--- config.mk ---
export PLATFORM = ihp-sg13g2
export DESIGN_NAME = mem_port_arbiter_flat
export DESIGN_NICKNAME = d
export VERILOG_FILES = /design/src/rtl/mem_port_arbiter_if.sv /design/src/rtl/mem_port_arbiter.sv /design/src/flat_wrapper.sv
export SDC_FILE = /design/constraint.sdc
export NUM_CORES = 1
export LEC_CHECK = 0
export BUFFER_PORTS_ARGS = -buffer_cell sg13g2_buf_4
export CAP_MARGIN = 20
export CELL_PAD_IN_SITES_DETAIL_PLACEMENT = 1
export CELL_PAD_IN_SITES_GLOBAL_PLACEMENT = 1
export CORE_UTILIZATION = 22
export CTS_BUF_LIST = sg13g2_buf_8
export CTS_CLUSTER_DIAMETER = 40
export DETAILED_ROUTE_END_ITERATION = 12
export HOLD_SLACK_MARGIN = 0.1
export PLACE_DENSITY_LB_ADDON = 0.1
export SLEW_MARGIN = 10
export SYNTH_ARGS = -nofsm -noshare
export SYNTH_HDL_FRONTEND = slang
export SYNTH_SLANG_ARGS = --single-unit
--- constraint.sdc ---
create_clock -name clk -period 2.1 [get_ports clk]
set_input_delay 0.21 -clock clk [delete_from_list [all_inputs] [get_ports clk]]
set_output_delay 0.21 -clock clk [all_outputs]
set_load 0.005 [all_outputs]
--- src/rtl/mem_port_arbiter_if.sv ---
// Handshake and bus signals shared between fetch, execute, memory and the port arbiter.
interface mem_port_arbiter_if;
  logic        fetch_valid_in;
  logic [31:0] fetch_addr_in;
  logic        fetch_ready_out;
  logic        fetch_rvalid_out;
  logic [31:0] fetch_rdata_out;
  logic        data_valid_in;
  logic        data_write_in;
  logic [31:0] data_addr_in;
  logic [31:0] data_wdata_in;
  logic [7:0]  data_mask_in;
  logic        data_ready_out;
  logic        data_rvalid_out;
  logic [31:0] data_rdata_out;
  logic        mem_valid_out;
  logic        mem_write_out;
  logic [31:0] mem_addr_out;
  logic [31:0] mem_wdata_out;
  logic [7:0]  mem_mask_out;
  logic        mem_ready_in;
  logic        mem_rvalid_in;
  logic [31:0] mem_rdata_in;
  logic        err_spurious_out;

  modport slave (
    input  fetch_valid_in, fetch_addr_in,
    output fetch_ready_out, fetch_rvalid_out, fetch_rdata_out,
    input  data_valid_in, data_write_in, data_addr_in, data_wdata_in, data_mask_in,
    output data_ready_out, data_rvalid_out, data_rdata_out,
    output mem_valid_out, mem_write_out, mem_addr_out, mem_wdata_out, mem_mask_out,
    input  mem_ready_in, mem_rvalid_in, mem_rdata_in,
    output err_spurious_out
  );

  modport master (
    output fetch_valid_in, fetch_addr_in,
    input  fetch_ready_out, fetch_rvalid_out, fetch_rdata_out,
    output data_valid_in, data_write_in, data_addr_in, data_wdata_in, data_mask_in,
    input  data_ready_out, data_rvalid_out, data_rdata_out,
    input  mem_valid_out, mem_write_out, mem_addr_out, mem_wdata_out, mem_mask_out,
    output mem_ready_in, mem_rvalid_in, mem_rdata_in,
    input  err_spurious_out
  );
endinterface

--- src/rtl/mem_port_arbiter.sv ---
// Shares one memory port between fetch reads and data loads/stores; fixed data priority
// with a fetch starvation guard, and an in-order tag FIFO routing read responses back.
module mem_port_arbiter #(
    parameter int unsigned MAX_OUTSTANDING = 4,
    parameter int unsigned STARVE_LIMIT    = 3
) (
    input logic                clk,
    input logic                reset,
    mem_port_arbiter_if.slave  bus
);

    typedef enum logic {REQ_FETCH = 1'b0, REQ_DATA = 1'b1} req_id_e;

    localparam int unsigned PW = (MAX_OUTSTANDING > 1) ? $clog2(MAX_OUTSTANDING) : 1;
    localparam int unsigned CW = $clog2(MAX_OUTSTANDING + 1);
    localparam int unsigned SW = $clog2(STARVE_LIMIT + 1);
    localparam logic [CW-1:0] MAX_CNT  = CW'(MAX_OUTSTANDING);
    localparam logic [PW-1:0] PTR_LAST = PW'(MAX_OUTSTANDING - 1);
    localparam logic [SW-1:0] STARVE_MAX = SW'(STARVE_LIMIT);

    req_id_e       tag_q [MAX_OUTSTANDING];
    logic [PW-1:0] wr_ptr_q, wr_ptr_d, rd_ptr_q, rd_ptr_d;
    logic [CW-1:0] count_q, count_d;
    logic [SW-1:0] starve_q, starve_d;
    logic          err_q, err_d;

    logic    fetch_wins, data_wins, is_read, issue_ok;
    logic    fetch_acc, data_acc, push, pop;
    req_id_e push_id, head_id;

    always_ff @(posedge clk) begin
        if (reset) begin
            wr_ptr_q <= '0;
            rd_ptr_q <= '0;
            count_q  <= '0;
            starve_q <= '0;
            err_q    <= 1'b0;
        end else begin
            wr_ptr_q <= wr_ptr_d;
            rd_ptr_q <= rd_ptr_d;
            count_q  <= count_d;
            starve_q <= starve_d;
            err_q    <= err_d;
        end
    end

    always_ff @(posedge clk) begin
        if (push) tag_q[wr_ptr_q] <= push_id;
    end

    always_comb begin
        fetch_wins = 1'b0;
        data_wins  = 1'b0;
        is_read    = 1'b0;
        issue_ok   = 1'b0;
        fetch_acc  = 1'b0;
        data_acc   = 1'b0;
        push       = 1'b0;
        pop        = 1'b0;
        push_id    = REQ_FETCH;
        head_id    = tag_q[rd_ptr_q];
        wr_ptr_d   = wr_ptr_q;
        rd_ptr_d   = rd_ptr_q;
        count_d    = count_q;
        starve_d   = starve_q;
        err_d      = err_q;

        bus.mem_valid_out    = 1'b0;
        bus.mem_write_out    = 1'b0;
        bus.mem_addr_out     = bus.data_addr_in;
        bus.mem_wdata_out    = '0;
        bus.mem_mask_out     = '0;
        bus.fetch_ready_out  = 1'b0;
        bus.data_ready_out   = 1'b0;
        bus.fetch_rvalid_out = 1'b0;
        bus.data_rvalid_out  = 1'b0;
        bus.fetch_rdata_out  = bus.mem_rdata_in;
        bus.data_rdata_out   = bus.mem_rdata_in;
        bus.err_spurious_out = err_q;

        if (!reset) begin
            fetch_wins = bus.fetch_valid_in && (!bus.data_valid_in || starve_q >= STARVE_MAX);
            data_wins  = bus.data_valid_in && !fetch_wins;
            is_read    = fetch_wins || !bus.data_write_in;
            // Slot check uses the registered count only: a same-cycle pop frees nothing yet.
            issue_ok   = !is_read || (count_q < MAX_CNT);
            fetch_acc  = fetch_wins && bus.mem_ready_in && issue_ok;
            data_acc   = data_wins && bus.mem_ready_in && issue_ok;

            bus.mem_valid_out   = fetch_wins || data_wins;
            bus.fetch_ready_out = fetch_acc;
            bus.data_ready_out  = data_acc;
            if (fetch_wins) begin
                bus.mem_addr_out = bus.fetch_addr_in;
            end else begin
                bus.mem_write_out = bus.data_write_in;
                bus.mem_wdata_out = bus.data_wdata_in;
                bus.mem_mask_out  = bus.data_mask_in;
            end

            push    = (fetch_acc || data_acc) && is_read;
            push_id = fetch_acc ? REQ_FETCH : REQ_DATA;
            pop     = bus.mem_rvalid_in && (count_q != '0);
            bus.fetch_rvalid_out = pop && (head_id == REQ_FETCH);
            bus.data_rvalid_out  = pop && (head_id == REQ_DATA);
            if (bus.mem_rvalid_in && count_q == '0) err_d = 1'b1;

            if (push) wr_ptr_d = (wr_ptr_q == PTR_LAST) ? '0 : wr_ptr_q + 1'b1;
            if (pop)  rd_ptr_d = (rd_ptr_q == PTR_LAST) ? '0 : rd_ptr_q + 1'b1;
            if (push && !pop)      count_d = count_q + 1'b1;
            else if (pop && !push) count_d = count_q - 1'b1;

            if (!bus.fetch_valid_in || fetch_acc) starve_d = '0;
            else if (starve_q < STARVE_MAX)      starve_d = starve_q + 1'b1;
        end
    end

endmodule
--- src/flat_wrapper.sv ---
// flat-port wrapper written by rule: the top's interface ports become plain ports
module mem_port_arbiter_flat 
#(
    parameter int unsigned MAX_OUTSTANDING = 4,
    parameter int unsigned STARVE_LIMIT    = 3
)
  (clk, reset, bus_fetch_valid_in, bus_fetch_addr_in, bus_fetch_ready_out, bus_fetch_rvalid_out, bus_fetch_rdata_out, bus_data_valid_in, bus_data_write_in, bus_data_addr_in, bus_data_wdata_in, bus_data_mask_in, bus_data_ready_out, bus_data_rvalid_out, bus_data_rdata_out, bus_mem_valid_out, bus_mem_write_out, bus_mem_addr_out, bus_mem_wdata_out, bus_mem_mask_out, bus_mem_ready_in, bus_mem_rvalid_in, bus_mem_rdata_in, bus_err_spurious_out);
  mem_port_arbiter_if bus_i ();
  input logic clk;
  input logic reset;
  input wire logic [$bits(bus_i.fetch_valid_in)-1:0] bus_fetch_valid_in;
  input wire logic [$bits(bus_i.fetch_addr_in)-1:0] bus_fetch_addr_in;
  output wire logic [$bits(bus_i.fetch_ready_out)-1:0] bus_fetch_ready_out;
  output wire logic [$bits(bus_i.fetch_rvalid_out)-1:0] bus_fetch_rvalid_out;
  output wire logic [$bits(bus_i.fetch_rdata_out)-1:0] bus_fetch_rdata_out;
  input wire logic [$bits(bus_i.data_valid_in)-1:0] bus_data_valid_in;
  input wire logic [$bits(bus_i.data_write_in)-1:0] bus_data_write_in;
  input wire logic [$bits(bus_i.data_addr_in)-1:0] bus_data_addr_in;
  input wire logic [$bits(bus_i.data_wdata_in)-1:0] bus_data_wdata_in;
  input wire logic [$bits(bus_i.data_mask_in)-1:0] bus_data_mask_in;
  output wire logic [$bits(bus_i.data_ready_out)-1:0] bus_data_ready_out;
  output wire logic [$bits(bus_i.data_rvalid_out)-1:0] bus_data_rvalid_out;
  output wire logic [$bits(bus_i.data_rdata_out)-1:0] bus_data_rdata_out;
  output wire logic [$bits(bus_i.mem_valid_out)-1:0] bus_mem_valid_out;
  output wire logic [$bits(bus_i.mem_write_out)-1:0] bus_mem_write_out;
  output wire logic [$bits(bus_i.mem_addr_out)-1:0] bus_mem_addr_out;
  output wire logic [$bits(bus_i.mem_wdata_out)-1:0] bus_mem_wdata_out;
  output wire logic [$bits(bus_i.mem_mask_out)-1:0] bus_mem_mask_out;
  input wire logic [$bits(bus_i.mem_ready_in)-1:0] bus_mem_ready_in;
  input wire logic [$bits(bus_i.mem_rvalid_in)-1:0] bus_mem_rvalid_in;
  input wire logic [$bits(bus_i.mem_rdata_in)-1:0] bus_mem_rdata_in;
  output wire logic [$bits(bus_i.err_spurious_out)-1:0] bus_err_spurious_out;
  assign bus_i.fetch_valid_in = bus_fetch_valid_in;
  assign bus_i.fetch_addr_in = bus_fetch_addr_in;
  assign bus_fetch_ready_out = bus_i.fetch_ready_out;
  assign bus_fetch_rvalid_out = bus_i.fetch_rvalid_out;
  assign bus_fetch_rdata_out = bus_i.fetch_rdata_out;
  assign bus_i.data_valid_in = bus_data_valid_in;
  assign bus_i.data_write_in = bus_data_write_in;
  assign bus_i.data_addr_in = bus_data_addr_in;
  assign bus_i.data_wdata_in = bus_data_wdata_in;
  assign bus_i.data_mask_in = bus_data_mask_in;
  assign bus_data_ready_out = bus_i.data_ready_out;
  assign bus_data_rvalid_out = bus_i.data_rvalid_out;
  assign bus_data_rdata_out = bus_i.data_rdata_out;
  assign bus_mem_valid_out = bus_i.mem_valid_out;
  assign bus_mem_write_out = bus_i.mem_write_out;
  assign bus_mem_addr_out = bus_i.mem_addr_out;
  assign bus_mem_wdata_out = bus_i.mem_wdata_out;
  assign bus_mem_mask_out = bus_i.mem_mask_out;
  assign bus_i.mem_ready_in = bus_mem_ready_in;
  assign bus_i.mem_rvalid_in = bus_mem_rvalid_in;
  assign bus_i.mem_rdata_in = bus_mem_rdata_in;
  assign bus_err_spurious_out = bus_i.err_spurious_out;
  mem_port_arbiter #(.MAX_OUTSTANDING(MAX_OUTSTANDING), .STARVE_LIMIT(STARVE_LIMIT)) u_core (.clk(clk), .reset(reset), .bus(bus_i));
endmodule
== After elaboration in Yosys (flattened, before gate mapping) ==
Memories as Yosys holds them, arrays and structs flattened. A register that Yosys moved wholly into a read port is not among the register bits.
Cells that the tools add are included.
Widths: inputs -> output; s select.
Storage, ports and cells
  register bits after elaboration: 10
  RAM bits: 4
  input bits: 143
  memories: 1
Cells by class
  add/subtract/negate cells: 5
  $lt $le $gt $ge: 3
  equal/unequal tests: 2
  muxes and demuxes: 24
  bitwise logic cells: 1
  reductions and logical operators: 30
Memory list
  u_core.tag_q: depth 4, bits a word 1, read ports 1, clocked after Yosys merged registers in 1, wr ports 1, line mem_port_arbiter.sv:21  | req_id_e tag_q [MAX_OUTSTANDING];
Operator list (number)
  $mux 32: 4
  $mux 8: 2
  $logic_and 1x1->1: 13
  $mux 1: 12
  $mux 2: 4
  $logic_not 1->1: 7
  $add 2x1->2 const B: 3
  $logic_or 1x1->1: 6
  $mux 3: 2
  $eq 2x2->1 const B: 2
  $add 3x1->3 const B: 1
  $logic_not 3->1: 1
  $lt 3x3->1 const B: 1
  $reduce_bool 3->1: 1
  $sub 3x1->3 const B: 1
  $ge 2x2->1 const B: 1
  $lt 2x2->1 const B: 1
  $reduce_bool 2->1: 1
  $reduce_or 2->1: 1
  $not 1->1: 1

== Depth between registers and ports, before layout ==
Gate-level depths: netlist of run 1.
  depth after elaboration: 13
  mapped depth: 6
  depth with buffers taken out: 5

== Worst setup path after synthesis of run 1 ==
Ideal clock, no wire load.
  kind: reg2out
  start point: register u_core.starve_q[0]
  end point: output bus_mem_addr_out[10]
  arrival time: 0.834 ns
  required time: 1.890 ns
  slack: 1.056 ns
  stages on the path, launching flop included: 7
  cell sequence: dfrbpq_1 > nand2_2 > a21oi_2 > nor2b_1 > buf_4 > buf_8 > mux2_1
Between the ends
  longest elaborated chain between the ends: 5
Ends and longest elaborated chain
  start: declaration: line mem_port_arbiter.sv:24  | logic [SW-1:0] starve_q, starve_d;
  start signal: assignment: line mem_port_arbiter.sv:42  | starve_q <= starve_d;
  $ge 2x2->1: line mem_port_arbiter.sv:82  | fetch_wins = bus.fetch_valid_in && (!bus.data_valid_in || starve_q >= STARVE_MAX);
  $logic_or 1x1->1: line mem_port_arbiter.sv:82
  $logic_and 1x1->1: line mem_port_arbiter.sv:82
  $mux 32: line mem_port_arbiter.sv:93  | if (fetch_wins) begin
  $mux 32: line mem_port_arbiter.sv:81  | if (!reset) begin
  end: declaration: line flat_wrapper.sv:26  | output wire logic [$bits(bus_i.mem_addr_out)-1:0] bus_mem_addr_out;
Every way passes these cells.

== Worst setup path after layout of run 1 ==
  start point: register u_core.starve_q[0]
  end point: output bus_mem_addr_out[26]
The elaborated chain is that of the path after synthesis.

==> results of run 1 <==
[layout by cell type, fill, tap and decap left out, types with 4 or more instances in the layout]
cell type  count
xnor2_1        5
mux2_1        38
nor2_1        11
nor4_1         4
and2_1        42
inv_1         11
tiehi         16
buf_4        189
buf_1         16
buf_8          5
dfrbpq_1      16
nor2b_1        4
a21oi_1        9
[worst max-delay path, delay by kind of cell (launching register included)]
family / cells / cell delay, ns
DFF: 1 / 0.21
and+or+nand+nor: 2 / 0.35
AOI/OAI and AO/OA: 1 / 0.12
muxes: 1 / 0.21
buffers and inverters: 2 / 0.35
[per-layer routing]
metal	global-route usage, %	up-vias	part of all wire [%]
Metal1	-	999	-
Metal2	14.56	822	49
Metal3	12.11	13	51
Metal4	0.07796	0	0.094
Metal5	0	-	0
[final cells by class]
class                   count  share of cell area [%]
repair buffers            205                   51.54
multi-input cells         133                   29.04
flip-flops and latches     16                   14.13
clock buffers               5                   2.126
tie cells                  16                   2.093
inverters                  11                   1.079
[cell families (layout without fill, tap and decap cells)]
family | Yosys count | after routing | share of synthesized area, %
buffers and inverters | 86 | 221 | 21.75
multiplexers | 39 | 39 | 23.70
other | 1 | 16 | 0.2364
flip-flops | 16 | 16 | 25.53
XOR/XNOR | 5 | 5 | 2.364
AND/OR/NAND/NOR | 76 | 76 | 22.22
AO/OA/AOI/OAI | 13 | 13 | 4.196
[where the power goes]
group          switching, W  total [W]  internal [W]
Sequential        0.0000240   0.000515      0.000491
Combinational      0.000144   0.000438      0.000293
Clock             0.0000883   0.000264      0.000175
[final timing paths]
check	start	endpoint	slack [ns]	cells after the start
hold / removal	reset	u_core.wr_ptr_q[0]$_SDFFE_PP0P_	0.24	2
hold reg to reg	u_core.bus.err_spurious_out$_SDFFE_PP0P_	u_core.bus.err_spurious_out$_SDFFE_PP0P_	0.29	2
setup reg to reg	u_core.starve_q[0]$_SDFFE_PP0N_	u_core.tag_q[2]$_DFFE_PP_	0.90	5
setup / recovery	u_core.starve_q[0]$_SDFFE_PP0N_	bus_mem_addr_out[26]	0.50	6
[through the flow]
stage	total power, W	setup slack [ns]
2_1_floorplan	0.0007291	1.056
3_5_place_dp	0.0009638	0.5682
4_1_cts	0.001234	0.4646
6_report	0.001217	0.5014
3_3_place_gp	0.0009564	0.6057
5_1_grt	0.001288	0.3479
==> metrics.txt, run 1 <==
# TYPE chip_impl_metric gauge
chip_impl_info{name="outcome",value="finished clean"} 1
chip_impl_metric{name="total_routing_usage_reported_by_global_routing",unit="%"} 6.628
chip_impl_metric{name="relSlewSlack",unit="%"} 83.11
chip_impl_metric{name="postRouteAntennaNets",unit=""} 0
chip_impl_metric{name="initial_core_util",unit="%"} 23.02
chip_impl_info{name="synth_most_common_cell",value="buf_1"} 1
chip_impl_metric{name="hpwlAfterDp",unit="mm"} 10.81
chip_impl_metric{name="power.leakage",unit="nW"} 509.4
chip_impl_metric{name="sequential_cell_area_fraction_in_the_yosys_report",unit="%"} 25.53
chip_impl_metric{name="whs",unit="ns"} 0.2355
chip_impl_metric{name="yosysUniqueCellTypes",unit=""} 24
chip_impl_metric{name="clkLatencyLatePin",unit="ns"} 0.14
chip_impl_metric{name="setup-violations-final",unit=""} 0
chip_impl_metric{name="numCtsBuffers",unit=""} 5
chip_impl_metric{name="nFillCells",unit=""} 952
chip_impl_metric{name="yosys_warnings",unit=""} 1
chip_impl_metric{name="number_of_non_filler_instances_in_the_completed_layout",unit=""} 386
chip_impl_metric{name="amount_of_wire_on_metal3_after_detailed_routing",unit="mm"} 5.984
chip_impl_metric{name="cpPeakStageDelay",unit="ns"} 0.29
chip_impl_metric{name="irDropWorstVdd",unit="mV"} 5.878
chip_impl_metric{name="cp.arrival",unit="ns"} 1.39
chip_impl_metric{name="clock_tree.htree_level_count",unit=""} 2
chip_impl_metric{name="dieHeight",unit="microns"} 153.1
chip_impl_metric{name="route.detailed.vias_per_inst",unit=""} 4.751
chip_impl_metric{name="numPortBuffers",unit=""} 189
chip_impl_metric{name="grt.overflow.total",unit=""} 0
chip_impl_info{name="ctsRootBufferMaster",value="buf_8"} 1
chip_impl_metric{name="seqCellArea",unit="sq um"} 783.8
chip_impl_info{name="holdCritPathClass",value="in -> reg"} 1
chip_impl_metric{name="critical_path_rt",unit="ns"} 1.89
chip_impl_metric{name="detailed_place.area",unit="sq um"} 5431
chip_impl_metric{name="area.growth.synth_to_final",unit="%"} 80.73
chip_impl_info{name="synth.largest_area_cell",value="dfrbpq_1"} 1
chip_impl_info{name="tritoncts",value="built"} 1
chip_impl_metric{name="drt_wl_total",unit="mm"} 11.70
chip_impl_metric{name="initial_antenna_violation_count",unit=""} 0
chip_impl_metric{name="timing.max_cap.violations",unit=""} 0
chip_impl_info{name="criticalPathCategory",value="reg -> out"} 1
chip_impl_metric{name="tightest_slew",unit="ns"} 0.4236
chip_impl_metric{name="dr.pass1.iters",unit=""} 3
chip_impl_metric{name="detail_route.drc_violations",unit=""} 0
chip_impl_metric{name="finalClockSkew",unit="ns"} 0.001571
chip_impl_metric{name="top_level_ports",unit=""} 286
chip_impl_metric{name="die_area",unit="sq um"} 23450
chip_impl_info{name="synth_commonest_cells",value="buf_1 (70), and2_1 (42), mux2_1 (38)"} 1
chip_impl_metric{name="core",unit="sq um"} 13340
chip_impl_metric{name="chipWidth",unit="microns"} 153.1
chip_impl_info{name="timing.critical_path.cells",value="nand2_2, a21oi_2, nor2b_1, buf_1, mux2_1, buf_4"} 1
chip_impl_metric{name="final_max_slew_viol_count",unit=""} 0
chip_impl_metric{name="worst-path-max-fanout",unit=""} 8
chip_impl_metric{name="detail_route.wirelength.metal2",unit="mm"} 5.704
chip_impl_metric{name="finalInstanceArea",unit="sq um"} 5548
chip_impl_info{name="rsz_0062_raised_after_global_routing",value="no"} 1
chip_impl_metric{name="route.metal4.wl",unit="microns"} 11
chip_impl_metric{name="gpl.final_weighted_congestion",unit=""} 0.5928
chip_impl_metric{name="synth-seq-cells",unit=""} 16
chip_impl_metric{name="clk_transition_reported_paths",unit="ns"} 0.03
chip_impl_metric{name="share_of_post_route_cells_with_drive_strength_above_1",unit="%"} 50.78
chip_impl_metric{name="yosysTopAreaCellShare",unit="%"} 25.53
chip_impl_info{name="synthTopCellsByArea",value="dfrbpq_1 (26%), mux2_1 (22%), buf_1 (17%)"} 1
chip_impl_metric{name="pwr_density_cell",unit="nW/um^2"} 219.3
chip_impl_metric{name="route.vias.total",unit=""} 1834
chip_impl_info{name="synth_ff_type",value="dfrbpq_1"} 1
chip_impl_metric{name="cts_sinks",unit=""} 16
chip_impl_metric{name="synthesis.area_per_instance",unit="sq um"} 13.01
chip_impl_metric{name="finalCritPeriodShare",unit="%"} 76.12
chip_impl_metric{name="place.detailed.instances",unit=""} 381
chip_impl_metric{name="drv_fanout",unit=""} 0
chip_impl_metric{name="multiInputGateArea",unit="sq um"} 1611
chip_impl_metric{name="fin_util",unit="%"} 41.61
chip_impl_metric{name="cts_setup_buffers",unit=""} 0
chip_impl_info{name="worst_path_cell_with_the_longest_stage_delay",value="nor2b_1"} 1
chip_impl_info{name="setup.worst_path.start_class",value="flop"} 1
chip_impl_metric{name="nNetsFinal",unit=""} 531
chip_impl_info{name="endpoint_kind",value="primary output"} 1
chip_impl_metric{name="grt_start_max_net_pins",unit=""} 9
chip_impl_metric{name="tap_cell_count",unit=""} 0
chip_impl_metric{name="grt_pass1_wl",unit="mm"} 16.91
chip_impl_metric{name="drt_iter0_markers",unit=""} 47
chip_impl_metric{name="wl_per_cell",unit="microns"} 30.31
chip_impl_metric{name="finalHoldViolCount",unit=""} 0
chip_impl_metric{name="synth.cell_area",unit="sq um"} 3070
chip_impl_metric{name="cts_buffer_depth",unit=""} 2
chip_impl_metric{name="fmaxAchievable",unit="GHz"} 0.6256
chip_impl_metric{name="cts_hold_buffers",unit=""} 0
chip_impl_metric{name="final_period_minus_worst_setup_slack",unit="ns"} 1.599
chip_impl_metric{name="std_cell_rows",unit=""} 30
chip_impl_metric{name="setup-tns-final",unit="ns"} 0
chip_impl_metric{name="grt_pass1_vias",unit=""} 2079
chip_impl_metric{name="cts_resized",unit=""} 0
chip_impl_metric{name="post_synth_inst_count",unit=""} 236
chip_impl_metric{name="ant_cells",unit=""} 0
(Power assumes the default switching activity.)
==> run 2: changes to the inputs <==
Settings changed: ABC_AREA set to 1, CORE_UTILIZATION 22 to 20.
Clock period 2.1 ns to 1.55 ns, I/O delays scaled along.
==> metrics.txt, run 2 <==
# TYPE chip_impl_metric gauge
chip_impl_metric{name="route.vias.total",unit=""} 1970
chip_impl_info{name="synth.largest_area_cell",value="dfrbpq_1"} 1
chip_impl_info{name="hold_path_end",value="u_core.starve_q[1]$_SDFFE_PP0N_"} 1
chip_impl_metric{name="timing.max_cap.violations",unit=""} 0
chip_impl_metric{name="final_period_minus_worst_setup_slack",unit="ns"} 1.340
chip_impl_metric{name="p_int",unit="W"} 0.001285
chip_impl_metric{name="dr.pass1.iters",unit=""} 4
chip_impl_info{name="tritoncts",value="built"} 1
chip_impl_metric{name="worst-path-max-fanout",unit=""} 8
chip_impl_metric{name="synth_compound_area_share",unit="%"} 5.706
chip_impl_metric{name="yosysUniqueCellTypes",unit=""} 24
chip_impl_info{name="synth_most_common_cell",value="buf_1"} 1
chip_impl_metric{name="pwr_density_cell",unit="nW/um^2"} 299.8
chip_impl_metric{name="power.leakage",unit="nW"} 596.5
chip_impl_info{name="endpoint_kind",value="primary output"} 1
chip_impl_metric{name="synthesis.area_per_instance",unit="sq um"} 11.87
chip_impl_metric{name="switching_share",unit="%"} 23.36
chip_impl_info{name="synth_ff_type",value="dfrbpq_1"} 1
chip_impl_info{name="outcome",value="finished clean"} 1
chip_impl_metric{name="cp.arrival",unit="ns"} 1.19
chip_impl_metric{name="synth_simple_gate_area_share",unit="%"} 27.53
chip_impl_info{name="rsz_0062_raised_after_global_routing",value="no"} 1
chip_impl_info{name="holdCritPathClass",value="in -> reg"} 1
chip_impl_metric{name="mux_contribution_to_synthesized_area",unit="%"} 19.03
chip_impl_metric{name="clk_transition_reported_paths",unit="ns"} 0.02
chip_impl_metric{name="clkLatencyLatePin",unit="ns"} 0.14
chip_impl_metric{name="relSlewSlack",unit="%"} 90.87
chip_impl_metric{name="yosys_warnings",unit=""} 1
chip_impl_metric{name="gpl.final_weighted_congestion",unit=""} 0.6180
chip_impl_metric{name="setup-tns-final",unit="ns"} 0
chip_impl_metric{name="share_of_post_route_cells_with_drive_strength_above_1",unit="%"} 50.25
chip_impl_metric{name="hpwlAfterDp",unit="mm"} 11.88
chip_impl_metric{name="drt_iter0_markers",unit=""} 61
chip_impl_metric{name="setup-violations-final",unit=""} 0
chip_impl_metric{name="chipWidth",unit="microns"} 158.5
chip_impl_metric{name="numCtsBuffers",unit=""} 5
chip_impl_metric{name="clock_tree.htree_level_count",unit=""} 2
chip_impl_metric{name="numPortBuffers",unit=""} 189
chip_impl_metric{name="grt_start_max_net_pins",unit=""} 9
chip_impl_metric{name="grt_pass1_wl",unit="mm"} 18.19
chip_impl_metric{name="cts_sinks",unit=""} 16
chip_impl_info{name="final_cell_mix",value="buf_4 (190), nor2b_1 (41), mux2_1 (32)"} 1
chip_impl_metric{name="die_area",unit="sq um"} 25130
chip_impl_info{name="synth_comb_area_leader",value="simple AND/OR/NAND/NOR gates"} 1
chip_impl_metric{name="irDropWorstVdd",unit="mV"} 3.075
chip_impl_metric{name="yosys.area_share.xor_xnor",unit="%"} 0.4756
chip_impl_metric{name="reg2reg_setup_slack",unit="ns"} 0.45
chip_impl_metric{name="critical_path_rt",unit="ns"} 1.39
chip_impl_metric{name="std_cell_rows",unit=""} 32
chip_impl_info{name="setup.worst_path.start_class",value="flop"} 1
chip_impl_metric{name="finalHoldViolCount",unit=""} 0
chip_impl_metric{name="tap_cell_count",unit=""} 0
chip_impl_metric{name="fmaxAchievable",unit="GHz"} 0.7462
chip_impl_metric{name="top_level_ports",unit=""} 286
chip_impl_metric{name="total_routing_usage_reported_by_global_routing",unit="%"} 6.700
chip_impl_metric{name="power.combinational.fraction",unit="%"} 36.8
chip_impl_metric{name="post_synth_inst_count",unit=""} 257
chip_impl_info{name="worstReg2RegEnd",value="u_core.count_q[1]$_SDFFE_PP0P_"} 1
chip_impl_metric{name="area.growth.synth_to_final",unit="%"} 83.35
chip_impl_info{name="synthTopCellsByArea",value="dfrbpq_1 (26%), mux2_1 (19%), buf_1 (16%)"} 1
chip_impl_metric{name="cts_buffer_depth",unit=""} 2
chip_impl_info{name="worst_path_cell_with_the_longest_stage_delay",value="buf_1"} 1
chip_impl_info{name="ctsRootBufferMaster",value="buf_8"} 1
chip_impl_metric{name="sequential_cell_area_fraction_in_the_yosys_report",unit="%"} 25.68
chip_impl_metric{name="seq_power_share",unit="%"} 41.8
chip_impl_metric{name="grt_pass1_vias",unit=""} 2244
chip_impl_info{name="worst_r2r_startpoint",value="u_core.count_q[1]$_SDFFE_PP0P_"} 1
chip_impl_metric{name="timing.reg2reg.worst_path_depth",unit=""} 7
chip_impl_metric{name="tightest_slew",unit="ns"} 0.2288
chip_impl_metric{name="postRouteAntennaNets",unit=""} 0
chip_impl_metric{name="total_switching_power",unit="W"} 0.0003919
chip_impl_info{name="timing.critical_path.cells",value="nand2_2, nand2_2, nand3_1, buf_1, buf_1, mux2_1, buf_4"} 1
chip_impl_metric{name="synth.cell_area",unit="sq um"} 3052
chip_impl_metric{name="nNetsFinal",unit=""} 553
chip_impl_metric{name="finalClockSkew",unit="ns"} 0.003383
chip_impl_metric{name="drt_wl_total",unit="mm"} 12.76
chip_impl_info{name="criticalPathCategory",value="reg -> out"} 1
chip_impl_metric{name="drv_fanout",unit=""} 0
chip_impl_metric{name="grt.overflow.total",unit=""} 0
chip_impl_metric{name="initial_antenna_violation_count",unit=""} 0
chip_impl_metric{name="nFillCells",unit=""} 1099
chip_impl_metric{name="cpPeakStageDelay",unit="ns"} 0.25
chip_impl_metric{name="hold_critical_path_depth",unit=""} 3
chip_impl_metric{name="dieHeight",unit="microns"} 158.5
chip_impl_metric{name="initial_core_util",unit="%"} 20.53
chip_impl_metric{name="final_total_power",unit="W"} 0.001678
chip_impl_metric{name="cts_setup_buffers",unit=""} 0
chip_impl_metric{name="wl_per_cell",unit="microns"} 31.27
chip_impl_metric{name="yosysTopAreaCellShare",unit="%"} 25.68
chip_impl_metric{name="ant_cells",unit=""} 0
chip_impl_metric{name="clock_power_share",unit="%"} 21.3
chip_impl_metric{name="synth-seq-cells",unit=""} 16
chip_impl_metric{name="core",unit="sq um"} 14860
chip_impl_metric{name="whs",unit="ns"} 0.2002
chip_impl_metric{name="final_max_slew_viol_count",unit=""} 0
chip_impl_metric{name="detail_route.drc_violations",unit=""} 0
chip_impl_info{name="layout_commonest_cell",value="buf_4"} 1
chip_impl_metric{name="finalCritPeriodShare",unit="%"} 86.45
chip_impl_metric{name="cts_hold_buffers",unit=""} 0
chip_impl_info{name="synth_commonest_cells",value="buf_1 (69), nor2b_1 (41), mux2_1 (32)"} 1
chip_impl_metric{name="route.detailed.vias_per_inst",unit=""} 4.828
chip_impl_info{name="hold_path.startpoint",value="bus_fetch_valid_in"} 1
chip_impl_metric{name="cts_resized",unit=""} 0
==> run 2: cell count changes in the layout (fill, tap and decap cells not counted), moves of 4 or more <==
| cell | before | now |
|---|---|---|
| o21ai_1 | 2 | 6 |
| mux2_1 | 38 | 32 |
| nand2_1 | 3 | 23 |
| nor2b_1 | 4 | 41 |
| and2_1 | 42 | 0 |
| xnor2_1 | 5 | 1 |
| nor4_1 | 4 | 0 |
| nand3_1 | 3 | 11 |
| inv_1 | 11 | 16 |
==> run 2: power by group through the flow <==
| stage | logic, W | registers (W) | clock network, W |
|---|---|---|---|
| 6_report | 0.000618 | 0.000702 | 0.000358 |
| 4_1_cts | 0.000627 | 0.000703 | 0.000372 |
| 5_1_grt | 0.000680 | 0.000708 | 0.000393 |
| 3_5_place_dp | 0.000624 | 0.000707 | 0 |
| 2_1_floorplan | 0.000295 | 0.000698 | 0 |
| 3_3_place_gp | 0.000618 | 0.000707 | 0 |
==> run 2: metrics by stage <==
step           setup WS (ns)  instance area (sq um)  utilization, %  std cells
6_report              0.2100                   5596           37.65        408
5_1_grt              0.09359                   5596           37.65        408
4_1_cts               0.1804                   5596           37.65        408
3_5_place_dp          0.3075                   5478           36.85        403
3_3_place_gp          0.3292                   5478           36.85        403
2_1_floorplan         0.6300                   3161               -        272
==> run 2: layout make-up <==
cell class | count | area, sq um | area share (%)
Tie cell | 16 | 116.1 | 2.075
Sequential cell | 16 | 783.8 | 14.01
Multi-Input combinational cell | 148 | 1609 | 28.76
Timing Repair Buffer | 204 | 2859 | 51.10
Clock buffer | 5 | 117.9 | 2.108
Inverter | 19 | 108.9 | 1.946
==> run 2: per-layer routing <==
metal	wire (microns)	global-route usage (%)	part of all wire [%]	up-vias
Metal1	-	-	-	1057
Metal5	0	0	0	-
Metal3	5750	10.85	45	17
Metal2	6962	16.44	55	896
Metal4	45	0.1783	0.35	0
==> run 2: worst max path at each step <==
stage                                          startpoint                              to  slack [ns]
after floorplan           u_core.starve_q[0]$_SDFFE_PP0N_  u_core.count_q[1]$_SDFFE_PP0P_        0.63
after global placement                              reset            bus_mem_addr_out[23]        0.33
after detailed placement                            reset            bus_mem_addr_out[29]        0.31
after CTS                 u_core.starve_q[1]$_SDFFE_PP0N_            bus_mem_addr_out[29]        0.18
after global routing      u_core.starve_q[1]$_SDFFE_PP0N_            bus_mem_addr_out[29]        0.09
final                     u_core.starve_q[1]$_SDFFE_PP0N_            bus_mem_addr_out[29]        0.21
==> run 2: cell families (layout without fill, tap and decap cells) <==
| logic type | after synthesis | in the layout |
|---|---|---|
| simple gates | 97 | 97 |
| mux | 32 | 32 |
| flops | 16 | 16 |
| other cells | 1 | 16 |
| compound gates | 18 | 18 |
| xor+xnor | 1 | 1 |
| buf+inv | 92 | 228 |
==> run 2: critical path: cells and delay by family (launching register included) <==
family | cells | cell delay [ns]
buffers and inverters | 3 | 0.49
muxes | 1 | 0.22
DFF | 1 | 0.18
and+or+nand+nor | 3 | 0.15
==> run 3: changes to the inputs <==
Settings changed: CORE_UTILIZATION 20 to 22.
Clock period 1.55 ns to 1.7 ns, I/O delays scaled along.
==> metrics.txt, run 3 (synthesis gave the netlist of run 2 again) <==
# TYPE chip_impl_metric gauge
chip_impl_info{name="tritoncts",value="built"} 1
chip_impl_metric{name="cp.arrival",unit="ns"} 1.23
chip_impl_metric{name="switching_share",unit="%"} 22.87
chip_impl_info{name="rsz_0062_raised_after_global_routing",value="no"} 1
chip_impl_metric{name="power.leakage",unit="nW"} 499.4
chip_impl_metric{name="amount_of_wire_on_metal3_after_detailed_routing",unit="mm"} 5.326
chip_impl_metric{name="tightest_slew",unit="ns"} 0.3091
chip_impl_metric{name="irDropWorstVdd",unit="mV"} 5.143
chip_impl_metric{name="initial_antenna_violation_count",unit=""} 0
chip_impl_info{name="outcome",value="finished clean"} 1
chip_impl_metric{name="gpl.final_weighted_congestion",unit=""} 0.6337
chip_impl_metric{name="cts_buffer_depth",unit=""} 2
chip_impl_metric{name="route.detailed.vias_per_inst",unit=""} 4.835
chip_impl_metric{name="tap_cell_count",unit=""} 0
chip_impl_metric{name="worst-path-max-fanout",unit=""} 8
chip_impl_metric{name="detail_route.drc_violations",unit=""} 0
chip_impl_info{name="holdCritPathClass",value="in -> reg"} 1
chip_impl_metric{name="hpwlAfterDp",unit="mm"} 11.60
chip_impl_metric{name="setup-tns-final",unit="ns"} 0
chip_impl_metric{name="total_switching_power",unit="W"} 0.0003481
chip_impl_info{name="worst_path_cell_with_the_longest_stage_delay",value="nand3_1"} 1
chip_impl_metric{name="nNetsFinal",unit=""} 550
chip_impl_metric{name="fin_util",unit="%"} 42.21
chip_impl_info{name="layout_commonest_cell",value="buf_4"} 1
chip_impl_metric{name="route.vias.total",unit=""} 1958
chip_impl_metric{name="power.combinational.fraction",unit="%"} 37.1
chip_impl_metric{name="grt.overflow.total",unit=""} 0
chip_impl_metric{name="seqCellArea",unit="sq um"} 783.8
chip_impl_metric{name="drt_wl_total",unit="mm"} 12.49
chip_impl_metric{name="cts_hold_buffers",unit=""} 0
chip_impl_info{name="criticalPathCategory",value="reg -> out"} 1
chip_impl_metric{name="ant_cells",unit=""} 0
chip_impl_metric{name="detail_route.wirelength.metal2",unit="mm"} 7.064
chip_impl_metric{name="p_int",unit="W"} 0.001174
chip_impl_metric{name="postRouteAntennaNets",unit=""} 0
chip_impl_metric{name="total_routing_usage_reported_by_global_routing",unit="%"} 7.284
chip_impl_metric{name="grt_pass1_vias",unit=""} 2212
chip_impl_metric{name="critical_path_rt",unit="ns"} 1.53
chip_impl_metric{name="finalHoldViolCount",unit=""} 0
chip_impl_metric{name="setup-violations-final",unit=""} 0
chip_impl_metric{name="clock_power_share",unit="%"} 20.8
chip_impl_metric{name="cpPeakStageDelay",unit="ns"} 0.26
chip_impl_info{name="timing.critical_path.cells",value="nand2_2, nand2_2, nand3_1, buf_8, buf_4, mux2_1, buf_4"} 1
chip_impl_metric{name="area.growth.synth_to_final",unit="%"} 83.71
chip_impl_metric{name="die_area",unit="sq um"} 23340
chip_impl_metric{name="chipWidth",unit="microns"} 152.8
chip_impl_metric{name="relSlewSlack",unit="%"} 87.67
chip_impl_metric{name="pwr_density_cell",unit="nW/um^2"} 271.5
chip_impl_info{name="setup.worst_path.start_class",value="flop"} 1
chip_impl_metric{name="dr.pass1.iters",unit=""} 4
chip_impl_metric{name="cts_sinks",unit=""} 16
chip_impl_metric{name="seq_power_share",unit="%"} 42.1
chip_impl_metric{name="post_placement_worst_setup_slack",unit="ns"} 0.3120
chip_impl_metric{name="final_period_minus_worst_setup_slack",unit="ns"} 1.404
chip_impl_metric{name="grt_pass1_wl",unit="mm"} 18.15
chip_impl_metric{name="core",unit="sq um"} 13280
chip_impl_metric{name="numCtsBuffers",unit=""} 5
chip_impl_metric{name="clock_tree.htree_level_count",unit=""} 2
chip_impl_metric{name="final_max_slew_viol_count",unit=""} 0
chip_impl_metric{name="dieHeight",unit="microns"} 152.8
chip_impl_metric{name="initial_core_util",unit="%"} 22.98
chip_impl_metric{name="timing.max_cap.violations",unit=""} 0
chip_impl_metric{name="cts_setup_buffers",unit=""} 0
chip_impl_metric{name="setup_ws",unit="ns"} 0.2965
chip_impl_metric{name="std_cell_rows",unit=""} 30
chip_impl_metric{name="top_level_ports",unit=""} 286
chip_impl_metric{name="drv_fanout",unit=""} 0
chip_impl_info{name="ctsRootBufferMaster",value="buf_8"} 1
chip_impl_metric{name="wl_per_cell",unit="microns"} 30.83
chip_impl_metric{name="clk_transition_reported_paths",unit="ns"} 0.02
chip_impl_info{name="final_cell_mix",value="buf_4 (192), nor2b_1 (41), mux2_1 (32)"} 1
chip_impl_metric{name="finalClockSkew",unit="ns"} 0.001968
chip_impl_info{name="endpoint_kind",value="primary output"} 1
chip_impl_metric{name="cts_resized",unit=""} 0
chip_impl_metric{name="numPortBuffers",unit=""} 189
chip_impl_metric{name="nFillCells",unit=""} 960
chip_impl_metric{name="route.metal4.wl",unit="microns"} 95
chip_impl_metric{name="finalCritPeriodShare",unit="%"} 82.56
chip_impl_metric{name="multiInputGateArea",unit="sq um"} 1609
chip_impl_metric{name="fmaxAchievable",unit="GHz"} 0.7125
chip_impl_metric{name="grt_start_max_net_pins",unit=""} 9
chip_impl_metric{name="drt_iter0_markers",unit=""} 92
chip_impl_metric{name="clkLatencyLatePin",unit="ns"} 0.14
chip_impl_metric{name="share_of_post_route_cells_with_drive_strength_above_1",unit="%"} 51.60
run 3: cell types whose count changed in the layout (fill, tap and decap cells not counted):
cell	delta
buf_1	-7
buf_2	+1
buf_8	+1
buf_4	+2
run 3: power groups by stage:
| stage | clock network [W] | logic [W] | registers, W |
|---|---|---|---|
| final | 0.000316 | 0.000565 | 0.000641 |
| after global routing | 0.000348 | 0.000622 | 0.000649 |
| after CTS | 0.000327 | 0.000574 | 0.000642 |
| after detailed placement | 0 | 0.000570 | 0.000646 |
| after global placement | 0 | 0.000564 | 0.000645 |
| after floorplan | 0 | 0.000269 | 0.000636 |
run 3: metrics by stage:
stage / hold slack (ns) / instance area [sq um] / total power (W) / std cells
2_1_floorplan: 0.2675 / 3161 / 0.0009048 / 272
3_3_place_gp: 0.2807 / 5489 / 0.001208 / 400
3_5_place_dp: 0.2890 / 5489 / 0.001215 / 400
4_1_cts: 0.2076 / 5607 / 0.001543 / 405
5_1_grt: 0.2185 / 5607 / 0.001618 / 405
6_report: 0.2136 / 5607 / 0.001522 / 405
run 3: critical path: cells and delay by family (launching register included):
family,cells,cell delay [ns]
AND/OR/NAND/NOR,3,0.36
flip-flops,1,0.20
buffers and inverters,3,0.38
multiplexers,1,0.15
run 3: worst paths after layout:
check,start,endpoint,slack (ns),cells after the start
worst max register to register,u_core.count_q[1]$_SDFFE_PP0P_,u_core.count_q[1]$_SDFFE_PP0P_,0.61,7
worst max-delay path,u_core.starve_q[0]$_SDFFE_PP0N_,bus_mem_addr_out[11],0.30,7
worst min register to register,u_core.tag_q[2]$_DFFE_PP_,u_core.tag_q[2]$_DFFE_PP_,0.29,2
worst min-delay path,bus_mem_rvalid_in,u_core.bus.err_spurious_out$_SDFFE_PP0P_,0.21,3
run 3: cell type report:
class	instances	area share, %
clock buffer	5	2.104
tie	16	2.071
timing repair buffer	201	51.20
sequential	16	13.98
multi-input combinational	148	28.71
inverter	19	1.942
run 3: routing by layer:
| layer | part of all wire, % | track usage (%) |
|---|---|---|
| Metal2 | 57 | 18.76 |
| Metal3 | 43 | 11.08 |
| Metal4 | 0.76 | 0.2541 |
| Metal5 | 0 | 0 |
